**src/rtl/streebog_pkg.sv**
```systemverilog
// -----------------------------------------------------------------------------
// streebog_pkg
// Shared constants, the message-padder state type and the final-word padding
// helper for the Streebog message path.
//   BLOCK_BITS : message block width (512)
//   WORD_BITS  : host word width (64); BPW bytes per word, WORDS words per block
//   pad_word() : keeps bytes below nbytes, writes 0x01 at byte nbytes (if it
//                falls inside the word), zeroes everything above
// -----------------------------------------------------------------------------
package streebog_pkg;

  localparam int BLOCK_BITS = 512;
  localparam int WORD_BITS  = 64;
  localparam int BPW        = WORD_BITS / 8;
  localparam int WORDS      = BLOCK_BITS / WORD_BITS;
  localparam int NB_W       = $clog2(BPW + 1);
  localparam int LEN_W      = $clog2(BLOCK_BITS + 1);

  typedef enum logic [1:0] {
    FILL     = 2'd0,
    EMIT     = 2'd1,
    EMIT_PAD = 2'd2
  } msgpad_state_t;

  // nbytes==BPW leaves the word untouched: the 0x01 marker then belongs to the
  // next word (or to a separate padding block when the block is full).
  function automatic logic [WORD_BITS-1:0] pad_word(input logic [WORD_BITS-1:0] word,
                                                    input logic [NB_W-1:0]      nbytes);
    logic [WORD_BITS-1:0] r;
    r = '0;
    for (int k = 0; k < BPW; k++) begin
      if (k < int'(nbytes)) begin
        r[8*k +: 8] = word[8*k +: 8];
      end else if (k == int'(nbytes)) begin
        r[8*k +: 8] = 8'h01;
      end
    end
    return r;
  endfunction

endpackage

```
**src/rtl/streebog_msg_pad.sv**
```systemverilog
// -----------------------------------------------------------------------------
// streebog_msg_pad
// Packs a byte-counted word stream into 512-bit Streebog message blocks and
// applies the final-block padding 0..0 || 0x01 || M. Each block leaves with the
// number of message bits it carries.
//
// Ports
//   clk_i, rstn_i         clock, asynchronous active-low reset
//   clear_i               synchronous abort, wins over any handshake that cycle
//   s_valid_i/s_ready_o   word handshake; s_data_i, s_last_i, s_nbytes_i payload
//   m_valid_o/m_ready_i   block handshake; m_data_o, m_len_o, m_last_o payload
//
// Handshakes: a transfer happens on the rising edge where valid and ready are
// both high; a valid producer holds its payload stable until that edge.
//
// Configuration macro STREEBOG_MSGPAD_BSWAP_EN: byte-reverse each input word
// before storage (big-endian host; valid bytes of a last word are then the
// most significant ones). Undefined: words are stored as received.
//
// Geometry follows streebog_pkg; DATA_WIDTH/WORD_WIDTH must match
// BLOCK_BITS/WORD_BITS because pad_word() is sized by the package.
// -----------------------------------------------------------------------------
module streebog_msg_pad
  import streebog_pkg::*;
#(
  parameter int DATA_WIDTH = BLOCK_BITS,
  parameter int WORD_WIDTH = WORD_BITS
) (
  input  logic                              clk_i,
  input  logic                              rstn_i,
  input  logic                              clear_i,
  input  logic                              s_valid_i,
  output logic                              s_ready_o,
  input  logic [WORD_WIDTH-1:0]             s_data_i,
  input  logic                              s_last_i,
  input  logic [$clog2(WORD_WIDTH/8+1)-1:0] s_nbytes_i,
  output logic                              m_valid_o,
  input  logic                              m_ready_i,
  output logic [DATA_WIDTH-1:0]             m_data_o,
  output logic [$clog2(DATA_WIDTH+1)-1:0]   m_len_o,
  output logic                              m_last_o
);

  localparam int NWORDS = DATA_WIDTH / WORD_WIDTH;
  localparam int NBPW   = WORD_WIDTH / 8;
  localparam int CNT_W  = $clog2(NWORDS);
  localparam int LENW   = $clog2(DATA_WIDTH + 1);

  msgpad_state_t         state_q, state_d;
  logic [CNT_W-1:0]      cnt_q, cnt_d;
  logic [DATA_WIDTH-1:0] buf_q, buf_d;
  logic [LENW-1:0]       len_q, len_d;
  logic                  last_q, last_d;
  logic                  pad_pend_q, pad_pend_d;

  logic [WORD_WIDTH-1:0] word_in;
  logic [LENW-1:0]       pad_byte;

`ifdef STREEBOG_MSGPAD_BSWAP_EN
  for (genvar k = 0; k < NBPW; k++) begin : g_bswap
    assign word_in[8*k +: 8] = s_data_i[8*(NBPW-1-k) +: 8];
  end
`else
  assign word_in = s_data_i;
`endif

  // Byte position of the 0x01 marker within the block.
  assign pad_byte = LENW'(cnt_q) * LENW'(NBPW) + LENW'(s_nbytes_i);

  always_ff @(posedge clk_i or negedge rstn_i) begin
    if (!rstn_i) begin
      state_q    <= FILL;
      cnt_q      <= '0;
      buf_q      <= '0;
      len_q      <= '0;
      last_q     <= 1'b0;
      pad_pend_q <= 1'b0;
    end else begin
      state_q    <= state_d;
      cnt_q      <= cnt_d;
      buf_q      <= buf_d;
      len_q      <= len_d;
      last_q     <= last_d;
      pad_pend_q <= pad_pend_d;
    end
  end

  always_comb begin
    state_d    = state_q;
    cnt_d      = cnt_q;
    buf_d      = buf_q;
    len_d      = len_q;
    last_d     = last_q;
    pad_pend_d = pad_pend_q;

    unique case (state_q)
      FILL: begin
        if (s_valid_i) begin
          cnt_d = cnt_q + CNT_W'(1);
          if (!s_last_i) begin
            buf_d[cnt_q*WORD_WIDTH +: WORD_WIDTH] = word_in;
            if (cnt_q == CNT_W'(NWORDS-1)) begin
              state_d = EMIT;
              len_d   = LENW'(DATA_WIDTH);
              last_d  = 1'b0;
            end
          end else begin
            buf_d[cnt_q*WORD_WIDTH +: WORD_WIDTH] = pad_word(word_in, s_nbytes_i);
            state_d = EMIT;
            if (int'(s_nbytes_i) == NBPW && cnt_q == CNT_W'(NWORDS-1)) begin
              // Message fills the block exactly: padding goes in its own block.
              len_d      = LENW'(DATA_WIDTH);
              last_d     = 1'b0;
              pad_pend_d = 1'b1;
            end else begin
              if (int'(s_nbytes_i) == NBPW) begin
                // Full last word: marker lands at byte 0 of the next slot.
                buf_d[(int'(cnt_q)+1)*WORD_WIDTH +: WORD_WIDTH] = WORD_WIDTH'(1);
              end
              len_d  = {pad_byte[LENW-4:0], 3'b000};
              last_d = 1'b1;
            end
          end
        end
      end
      EMIT: begin
        if (m_ready_i) begin
          buf_d = '0;
          cnt_d = '0;
          if (pad_pend_q) begin
            state_d = EMIT_PAD;
            buf_d   = DATA_WIDTH'(1);
            len_d   = '0;
            last_d  = 1'b1;
          end else begin
            state_d = FILL;
          end
        end
      end
      EMIT_PAD: begin
        if (m_ready_i) begin
          state_d    = FILL;
          buf_d      = '0;
          cnt_d      = '0;
          pad_pend_d = 1'b0;
        end
      end
      default: state_d = FILL;
    endcase

    if (clear_i) begin
      state_d    = FILL;
      cnt_d      = '0;
      buf_d      = '0;
      len_d      = '0;
      last_d     = 1'b0;
      pad_pend_d = 1'b0;
    end
  end

  assign s_ready_o = (state_q == FILL);
  assign m_valid_o = (state_q != FILL);
  assign m_data_o  = buf_q;
  assign m_len_o   = len_q;
  assign m_last_o  = last_q;

endmodule

```
**config.mk**
```make
export PLATFORM = asap7
export DESIGN_NAME = streebog_msg_pad
export DESIGN_NICKNAME = d
export VERILOG_FILES = /design/src/rtl/streebog_pkg.sv /design/src/rtl/streebog_msg_pad.sv
export SDC_FILE = /design/constraint.sdc
export NUM_CORES = 1
export LEC_CHECK = 0
export BUFFER_PORTS_ARGS = -buffer_cell BUFx4_ASAP7_75t_R
export CAP_MARGIN = 20
export CORE_MARGIN = 1.5
export CORE_UTILIZATION = 50
export CORNER = BC
export DETAILED_ROUTE_END_ITERATION = 8
export GPL_TIMING_DRIVEN = 0
export PLACE_DENSITY = 0.78
export SETUP_SLACK_MARGIN = 10.0
export SKIP_CTS_REPAIR_TIMING = 1
export SYNTH_ARGS = -nofsm -noshare
export SYNTH_HDL_FRONTEND = slang
export SYNTH_SLANG_ARGS = --single-unit
```
**constraint.sdc**
```tcl
# times in ps, capacitances in fF
create_clock -name clk_i -period 545 [get_ports clk_i]
set_clock_uncertainty 20 [all_clocks]
set_input_delay 81.75 -clock clk_i [delete_from_list [all_inputs] [get_ports clk_i]]
set_output_delay 81.75 -clock clk_i [all_outputs]
set_load 3 [all_outputs]
```
==> results of run 1 <==
## cells in the mapped netlist (all sizes together), types with 2 or more instances
cell         n
AND2        73
AO21       144
BUF        195
AND3        37
OA21        35
AO222        3
XNOR2        2
AOI221       4
INV        554
AO211        3
OR4          6
DFFASRHQN  526
OA211       24
AO221       21
NOR2        18
OR2         20
NOR3         2
AND4        11
AO22        76
AND5         4
AOI21       20
OR3         20
OAI22        4
NAND2       72
AOI211       6
OAI21       52
AO32       400
AOI22       32
OR5          2
OA22         3
## flip-flops by register name, indices dropped and copies added, names as in the netlist
register and cells:
state_q 2, m_len_o 7, m_last_o 1, cnt_q 3, m_data_o 512, pad_pend_q 1
## report_power, final
part	internal (mW)	switching [mW]	total (mW)
Combinational	0.189	0.375	0.564
Sequential	0.860	0.0113	0.872
Clock	0.489	0.537	1.03
## metal layers
layer | routed length (µm) | vias up
M1 | - | 10100
M2 | 3660 | 17600
M3 | 6540 | 4389
M4 | 3050 | 724
M5 | 877 | 53
M6 | 67 | 9
M7 | 18 | -
## final timing paths
path	end	slack (ps)	cells after the start
worst max-delay path	m_data_o[7]	238	8
worst min-delay path	m_data_o[69]	-1	2
min in group clk_i	m_data_o[331]	4	2
max in group asynchronous	m_data_o[95]	283	3
worst min register to register	m_data_o[440]	19	1
worst max register to register	m_data_o[7]	238	8
## worst reg2reg max path, delay by kind of cell, from the launching register on
kind	cells	stage delay [ps]
flops	1	42
buf+inv	3	96
simple gates	1	18
compound gates	4	116
## layout make-up
class                      instances  area (µm²)  area share [%]
clock inverter                    15        1.85           0.400
tap                              246        7.17            1.55
timing repair buffer             594        62.2            13.4
sequential                       526         199            43.0
buffer                           195        15.1            3.26
inverter                         554        24.3            5.24
tie                              529        23.1            4.99
clock buffer                      33        9.03            1.95
multi-input combinational       1099         121            26.2
## cell families after synthesis
kind of cell,share of synthesized area [%]
AO/OA/AOI/OAI,26.8
XOR/XNOR,0.138
buffers and inverters,10.9
flip-flops,55.4
other,0.0243
AND/OR/NAND/NOR,6.76
## stage by stage
step                util [%]  total power [mW]  worst slack, ps  hold slack (ps)  std cells
finish                  65.4              2.46              238            -1.40       3791
global route            65.4              2.50              239            0.751       3791
CTS                     65.3              2.44              245            -13.7       3789
detailed placement      63.8              1.44              201             18.5       3741
global placement        63.5              1.43             70.7             18.5       3737
floorplan                  -              1.23              271             17.2       2903
==> flow_summary.ini, run 1 <==
[run_status]
status = finished, violations left
violations = negative hold slack, max-slew violations

[power]
vdd_drop_max_mv = 3.71
p_leak_nw = 227
powerDensity_nw_per_um2 = 5310

[setup_path]
critical_path.startpoint = state_q[0]
rr_startpoint = state_q[0]
critical_path.slowest_cell = AO21x1
cp.arrival_ps = 352
cp_common_cell = AO21x1
cp.required_ps = 589
critPathKind = flip-flop to flip-flop
path_buf_inv = 3
crit_chain = BUFx4f -> AND2x2 -> AO21x1 -> AOI221x1 -> AO21x1 -> BUFx2 -> BUFx2 -> AO21x1
cp_top_family = compound AO/OA/AOI/OAI gates
cp-end-kind = flip-flop
path_max_fanout = 10
cp-start-kind = flip-flop
slowest_delay_ps = 44

[detailed_routing]
drt_iter0_drc = 1207
drc = 0
routedWlPerCell_um = 3.75
num_vias = 32900
firstDrtPassIters = 4
postRouteAntennaNets = 0
vias_per_cell = 8.67
drt_wl_total_um = 14200

[layout]
n_antenna_cell = 0
drive_above_1_share_pct = 28.5
mostFrequentLayoutCell = BUFx4
area_growth_pct = 28.7
final_nets = 3600
fillerInstances = 3587
final_area_um2 = 463
final_cell_mix = 587 x BUFx4, 553 x INVx1, 526 x DFFASRHQNx1, 526 x TIEHIx1, 400 x AO32x1

[yosys]
synth_area_um2 = 360
yosys.area.top_type = DFFASRHQNx1
yosysWarnings = 1
netlist.area_leader.share_pct = 55.4
synthFlopType = DFFASRHQNx1
ys_seq_elements = 526
syn_inst = 2376
avgSynthCellArea_um2 = 0.152
synth_seq_area_share_pct = 55.4
synth_cell_types = 47
synthTopCellsByArea = DFFASRHQNx1 55%, AO32x1 13%, INVx1 6.7%, AO21x1 3.5%, BUFx2 3.3%
synthArstFlopShare_pct = 100

[timing]
setup-violations-final = 0
finalHoldViolCount = 1
max_freq_mhz = 3260
rsz0062_at_grt = no
tns_ps = 0
finalCritPeriodShare_pct = 56.4
slew_headroom_pct = -28.2
hold_ws_ps = -1.40
drv_slew = 141
fin_crit_ps = 307
worstMarginPinSlew_ps = 410

[clock_network]
clock_latency_ps = 80
cts_tree = done
cts.sinks = 526
cts_buffers = 27
clk_transition_reported_paths_ps = 15
cts_max_level = 1
cts_root_buf = BUFx8
clockBufferDepth = 3

[placement]
routabilityCongestion = 0.674
portBuffers = 588
post_dp_cell_area_um2 = 452
hpwl_um = 10900

[grt]
grtUsagem3_pct = 35.8
use_m4_pct = 10.9
use_m2_pct = 37.5
grt_pass1_vias = 27200
grt_pass1_wl_um = 19400
grt.overflow.total = 0
grt_usage_pct = 18.2
grt-busiest-layer = M2
grt_max_degree = 132

[floorplan]
die_w_um = 29.8
core.rowCount = 98
core_area_um2 = 709
die_area_um2 = 890
fp.dieH_um = 29.8
ioPinCount = 599
start_util_pct = 50.8

[flow_run]
cap_violations = 0

[worst_hold_path]
hold_class = input port to async pin
Note: power is estimated with default switching activity, not from simulation.
==> run 2: changes to the inputs <==
==> constraint.sdc (replaced) <==
# times in ps, capacitances in fF
create_clock -name clk_i -period 290 [get_ports clk_i]
set_clock_uncertainty 20 [all_clocks]
set_input_delay 43.5 -clock clk_i [delete_from_list [all_inputs] [get_ports clk_i]]
set_output_delay 43.5 -clock clk_i [all_outputs]
set_load 3 [all_outputs]
==> flow_summary.ini, run 2 (synthesized netlist as in run 1, its figures left out) <==
[detailed_routing]
firstDrtPassIters = 4
drt_wl_total_um = 14800
postRouteAntennaNets = 0
drc = 0
num_vias = 34300
drt_iter0_drc = 1165
vias_per_cell = 8.58
routedWlPerCell_um = 3.70

[floorplan]
ioPinCount = 599
die_area_um2 = 890
core.rowCount = 98
fp.dieH_um = 29.8
start_util_pct = 50.8
core_area_um2 = 709
die_w_um = 29.8

[grt]
grtUsagem3_pct = 35.8
grt-busiest-layer = M2
grt.overflow.total = 0
grt_pass1_vias = 27200
grt_max_degree = 132
use_m4_pct = 10.9
grt_pass1_wl_um = 19400
use_m2_pct = 37.5
grt_usage_pct = 18.2

[setup_path]
cp.arrival_ps = 325
crit_path_end = m_data_o[159]
regToRegSetupSlack_ps = 6
r2r.worst_path.cells = 8
cp-start-kind = flip-flop
path_buf_inv = 5
cp.required_ps = 330
path_max_fanout = 10
slowest_delay_ps = 42
critical_path.startpoint = state_q[0]
critPathKind = flip-flop to flip-flop
cp_top_family = buffers and inverters
rr_startpoint = state_q[0]
critical_path.slowest_cell = DFFASRHQNx1
cp_common_cell = BUFx2
r2r_end = m_data_o[159]
path_depth = 8
crit_chain = BUFx4f -> NAND2x2 -> INVx3 -> AND3x1 -> BUFx3 -> BUFx2 -> BUFx2 -> AO32x1
cp-end-kind = flip-flop

[layout]
final_area_um2 = 479
fillerInstances = 3513
area_growth_pct = 33.1
final_cells = 3994
final_nets = 3803
final_cell_mix = 587 x BUFx4, 552 x INVx1, 526 x DFFASRHQNx1, 526 x TIEHIx1, 400 x AO32x1
n_antenna_cell = 0
mostFrequentLayoutCell = BUFx4
largest_register_ffs = 512
drive_above_1_share_pct = 32.6

[timing]
finalCritPeriodShare_pct = 98.0
finalHoldViolCount = 10
rsz0062_at_grt = yes
setup-violations-final = 0
tns_ps = 0
hold_ws_ps = -1.96
fin_crit_ps = 284
layout_setup_ws_ps = 5.87
max_freq_mhz = 3520
worstMarginPinSlew_ps = 478
slew_headroom_pct = -49.3
drv_slew = 167

[clock_network]
cts_max_level = 1
cts_tree = done
cts.sinks = 526
clock_latency_ps = 80
clk_transition_reported_paths_ps = 16
clockBufferDepth = 3
cts_buffers = 27
cts_root_buf = BUFx8

[placement]
hpwl_um = 10900
dp_slack_ps = -15.7
place_inst = 3741
post_dp_cell_area_um2 = 452
portBuffers = 588
routabilityCongestion = 0.674

[flow_run]
cap_violations = 0

[run_status]
status = finished, violations left
violations = negative hold slack, max-slew violations

[power]
p_leak_nw = 237
powerDensity_nw_per_um2 = 9840
vdd_drop_max_mv = 6.97

[worst_hold_path]
hold_class = input port to async pin
run 2: per-layer routing:
layer,vias up,wire (µm)
M1,10500,-
M2,18300,3830
M3,4612,6850
M4,767,3170
M5,30,858
M6,6,49
M7,-,10
run 2: tightest hold or removal path: stages:
cell    delay (ps)
BUFx2           10
BUFx2           11
BUFx2           12
BUFx12          16
BUFx8           27
run 2: stage by stage:
step / util (%) / power [mW]
finish: 67.6 / 4.72
global route: 67.6 / 4.79
CTS: 65.3 / 4.58
detailed placement: 63.8 / 2.71
global placement: 63.5 / 2.69
floorplan: - / 2.30
run 2: power by group:
group	switching [mW]	internal, mW	total (mW)	leakage (nW)
clock network	1.01	0.919	1.93	10.1
registers	0.0216	1.62	1.64	52.7
logic	0.734	0.412	1.15	174
run 2: layout make-up:
cell class,count,area (µm²),area share [%]
Buffer,195,15.5,3.24
Multi-Input combinational cell,1099,122,25.4
Inverter,554,24.3,5.06
Clock buffer,33,9.03,1.88
Clock inverter,15,1.85,0.386
Sequential cell,526,199,41.6
Tap cell,246,7.17,1.50
Timing Repair Buffer,797,77.3,16.1
Tie cell,529,23.1,4.83
run 2: worst min path at each step:
| stage | startpoint | endpoint | cells after the start |
|---|---|---|---|
| 2_1_floorplan | rstn_i | cnt_q[0] | 0 |
| 5_1_grt | rstn_i | m_data_o[69] | 5 |
| 3_5_place_dp | m_data_o[440] | m_data_o[440] | 1 |
| 3_3_place_gp | m_data_o[396] | m_data_o[396] | 1 |
| 6_report | rstn_i | m_data_o[66] | 5 |
| 4_1_cts | rstn_i | m_data_o[69] | 1 |
==> run 3: changes to the inputs <==
--- a/config.mk
+++ b/config.mk
@@ -5,6 +5,7 @@
 export SDC_FILE = /design/constraint.sdc
 export NUM_CORES = 1
 export LEC_CHECK = 0
+export ABC_AREA = 1
 export BUFFER_PORTS_ARGS = -buffer_cell BUFx4_ASAP7_75t_R
 export CAP_MARGIN = 20
 export CORE_MARGIN = 1.5
@@ -12,7 +13,7 @@
 export CORNER = BC
 export DETAILED_ROUTE_END_ITERATION = 8
 export GPL_TIMING_DRIVEN = 0
-export PLACE_DENSITY = 0.78
+export PLACE_DENSITY = 0.76
 export SETUP_SLACK_MARGIN = 10.0
 export SKIP_CTS_REPAIR_TIMING = 1
 export SYNTH_ARGS = -nofsm -noshare
==> flow_summary.ini, run 3 <==
[clock_network]
cts_root_buf = BUFx8
clock_latency_ps = 87
cts_buffers = 29
clk_transition_reported_paths_ps = 15
cts.sinks = 526
cts_max_level = 1
clockBufferDepth = 3
cts_tree = done

[placement]
place_inst = 5647
hpwl_um = 18200
portBuffers = 568
routabilityCongestion = 0.760
post_dp_cell_area_um2 = 633

[floorplan]
fp.dieH_um = 35.9
ioPinCount = 599
die_w_um = 35.9
start_util_pct = 50.4
die_area_um2 = 1290
core.rowCount = 121
core_area_um2 = 1070

[setup_path]
r2r_end = m_data_o[234]
cp-start-kind = flip-flop
path_max_fanout = 7
regToRegSetupSlack_ps = -7
rr_startpoint = state_q[0]
cp-end-kind = flip-flop
cp.arrival_ps = 343
critPathKind = flip-flop to flip-flop
r2r.worst_path.cells = 14
cp.required_ps = 336

[power]
power_mw = 10.8
vdd_drop_max_mv = 14.8
powerDensity_nw_per_um2 = 15400
p_leak_nw = 413

[worst_hold_path]
whs_path_depth = 6
hold_path_end = m_data_o[77]
hold_class = input port to flip-flop
worst_hold_startpoint = s_data_i[13]

[detailed_routing]
routedWlPerCell_um = 4.08
firstDrtPassIters = 6
postRouteAntennaNets = 0
drt_iter0_drc = 1223
drc = 0
dr_wl_m4_um = 5530
wl_m2_um = 5940
vias_per_cell = 8.46
routed-wl-m3_um = 10400
drt_wl_total_um = 25000
num_vias = 51800

[yosys]
yosysWarnings = 1
yosys.area.top_type = DFFASRHQNx1
synth.most_common_cell = INVx1
synth_seq_area_share_pct = 36.9
ys_seq_elements = 526
syn_inst = 4245
synthArstFlopShare_pct = 100
synthFlopType = DFFASRHQNx1
yosys-top-cells-count = 660 x INVx1, 656 x NAND2x1, 649 x OAI21x1
synth_cell_types = 39
avgSynthCellArea_um2 = 0.127
synth_area_um2 = 541
netlist.area_leader.share_pct = 36.9
synthTopCellsByArea = DFFASRHQNx1 37%, OAI21x1 14%, NAND2x1 11%, AOI21x1 7.4%, INVx1 5.3%

[grt]
grt_usage_pct = 21.3
grt.overflow.total = 0
grt_pass1_vias = 40200
grt_pass1_wl_um = 30900
grt_max_degree = 137

[timing]
rsz0062_at_grt = yes
finalCritPeriodShare_pct = 102
layout_setup_ws_ps = -7.20
hold_ws_ps = -0.579
fin_crit_ps = 297
slew_headroom_pct = -7.13
worstMarginPinSlew_ps = 343
setup-violations-final = 18
finalHoldViolCount = 1
max_freq_mhz = 3360
drv_slew = 23

[run_status]
status = finished, violations left
violations = negative hold slack, max-slew violations, negative setup slack

[layout]
largest_register_ffs = 512
area_growth_pct = 29.7
n_antenna_cell = 0
drive_above_1_share_pct = 30.6
final_nets = 5867
final_cell_mix = 651 x INVx1, 649 x OAI21x1, 578 x NAND2x1
final_cells = 6117
mostFrequentLayoutCell = INVx1
final_area_um2 = 702

[flow_run]
cap_violations = 0
run 3: how the worst max path moves through the flow:
stage,startpoint,end,cells after the start
final,state_q[0],m_data_o[234],14
after global placement,rstn_i,m_data_o[302],1
after floorplan,cnt_q[1],m_data_o[387],9
after detailed placement,s_nbytes_i[3],m_data_o[105],9
after CTS,state_q[0],m_data_o[87],10
after global routing,state_q[0],m_data_o[232],14
run 3: metrics by stage:
step | TNS, ps | utilization (%) | setup slack (ps)
global placement | -85237 | 58.8 | -213
detailed placement | -7069 | 59.0 | -70.5
floorplan | 0 | - | 22.7
finish | -74.2 | 65.4 | -7.20
global route | -192 | 65.4 | -10.3
CTS | -7218 | 60.1 | -30.5
run 3: kinds of logic (layout without fill, tap and decap cells):
logic type,count (synthesis),count (layout),synth area share [%]
simple gates,1256,1261,21.3
other cells,2,529,0.0162
xor+xnor,2,2,0.0593
flops,526,526,36.9
buf+inv,995,2032,10.2
compound gates,1464,1464,31.5
run 3: routing by layer:
metal	track usage, %	share of wire (%)	vias to the layer above
M1	-	-	16200
M2	40.1	24	27100
M3	37.9	42	6685
M4	15.5	22	1564
M5	11.6	10	230
M6	0.925	1.4	57
M7	1.10	0.98	-
run 3: layout make-up:
cell class | instances | area (µm²)
Fill cell | 5555 | 371
Clock buffer | 42 | 11.0
Timing Repair Buffer | 981 | 98.9
Clock inverter | 10 | 0.948
Timing Repair inverter | 4 | 0.481
Inverter | 679 | 30.6
Sequential cell | 526 | 199
Buffer | 316 | 35.5
Tie cell | 529 | 23.1
Multi-Input combinational cell | 2727 | 293
Tap cell | 303 | 8.84
run 3: critical path, cell delays in order (launching register included):
cell and delay (ps):
DFFASRHQNx1 43, BUFx6f 18, BUFx6f 13, NAND2x2 7, AO21x2 22, NAND2x2 15, BUFx6f 17, BUFx12f 15
BUFx12f 13, NOR2x2 16, INVx4 21, BUFx6f 17, BUFx12f 14, NAND2x1 8, OAI21x1 6
run 3: power breakdown:
| group | total [mW] | switching, mW | leakage [nW] | internal (mW) |
|---|---|---|---|---|
| clock | 2.18 | 1.08 | 11.6 | 1.10 |
| combinational | 6.33 | 3.96 | 349 | 2.38 |
| sequential | 2.27 | 0.169 | 53.1 | 2.10 |
| total | 10.8 | 5.21 | 413 | 5.58 |
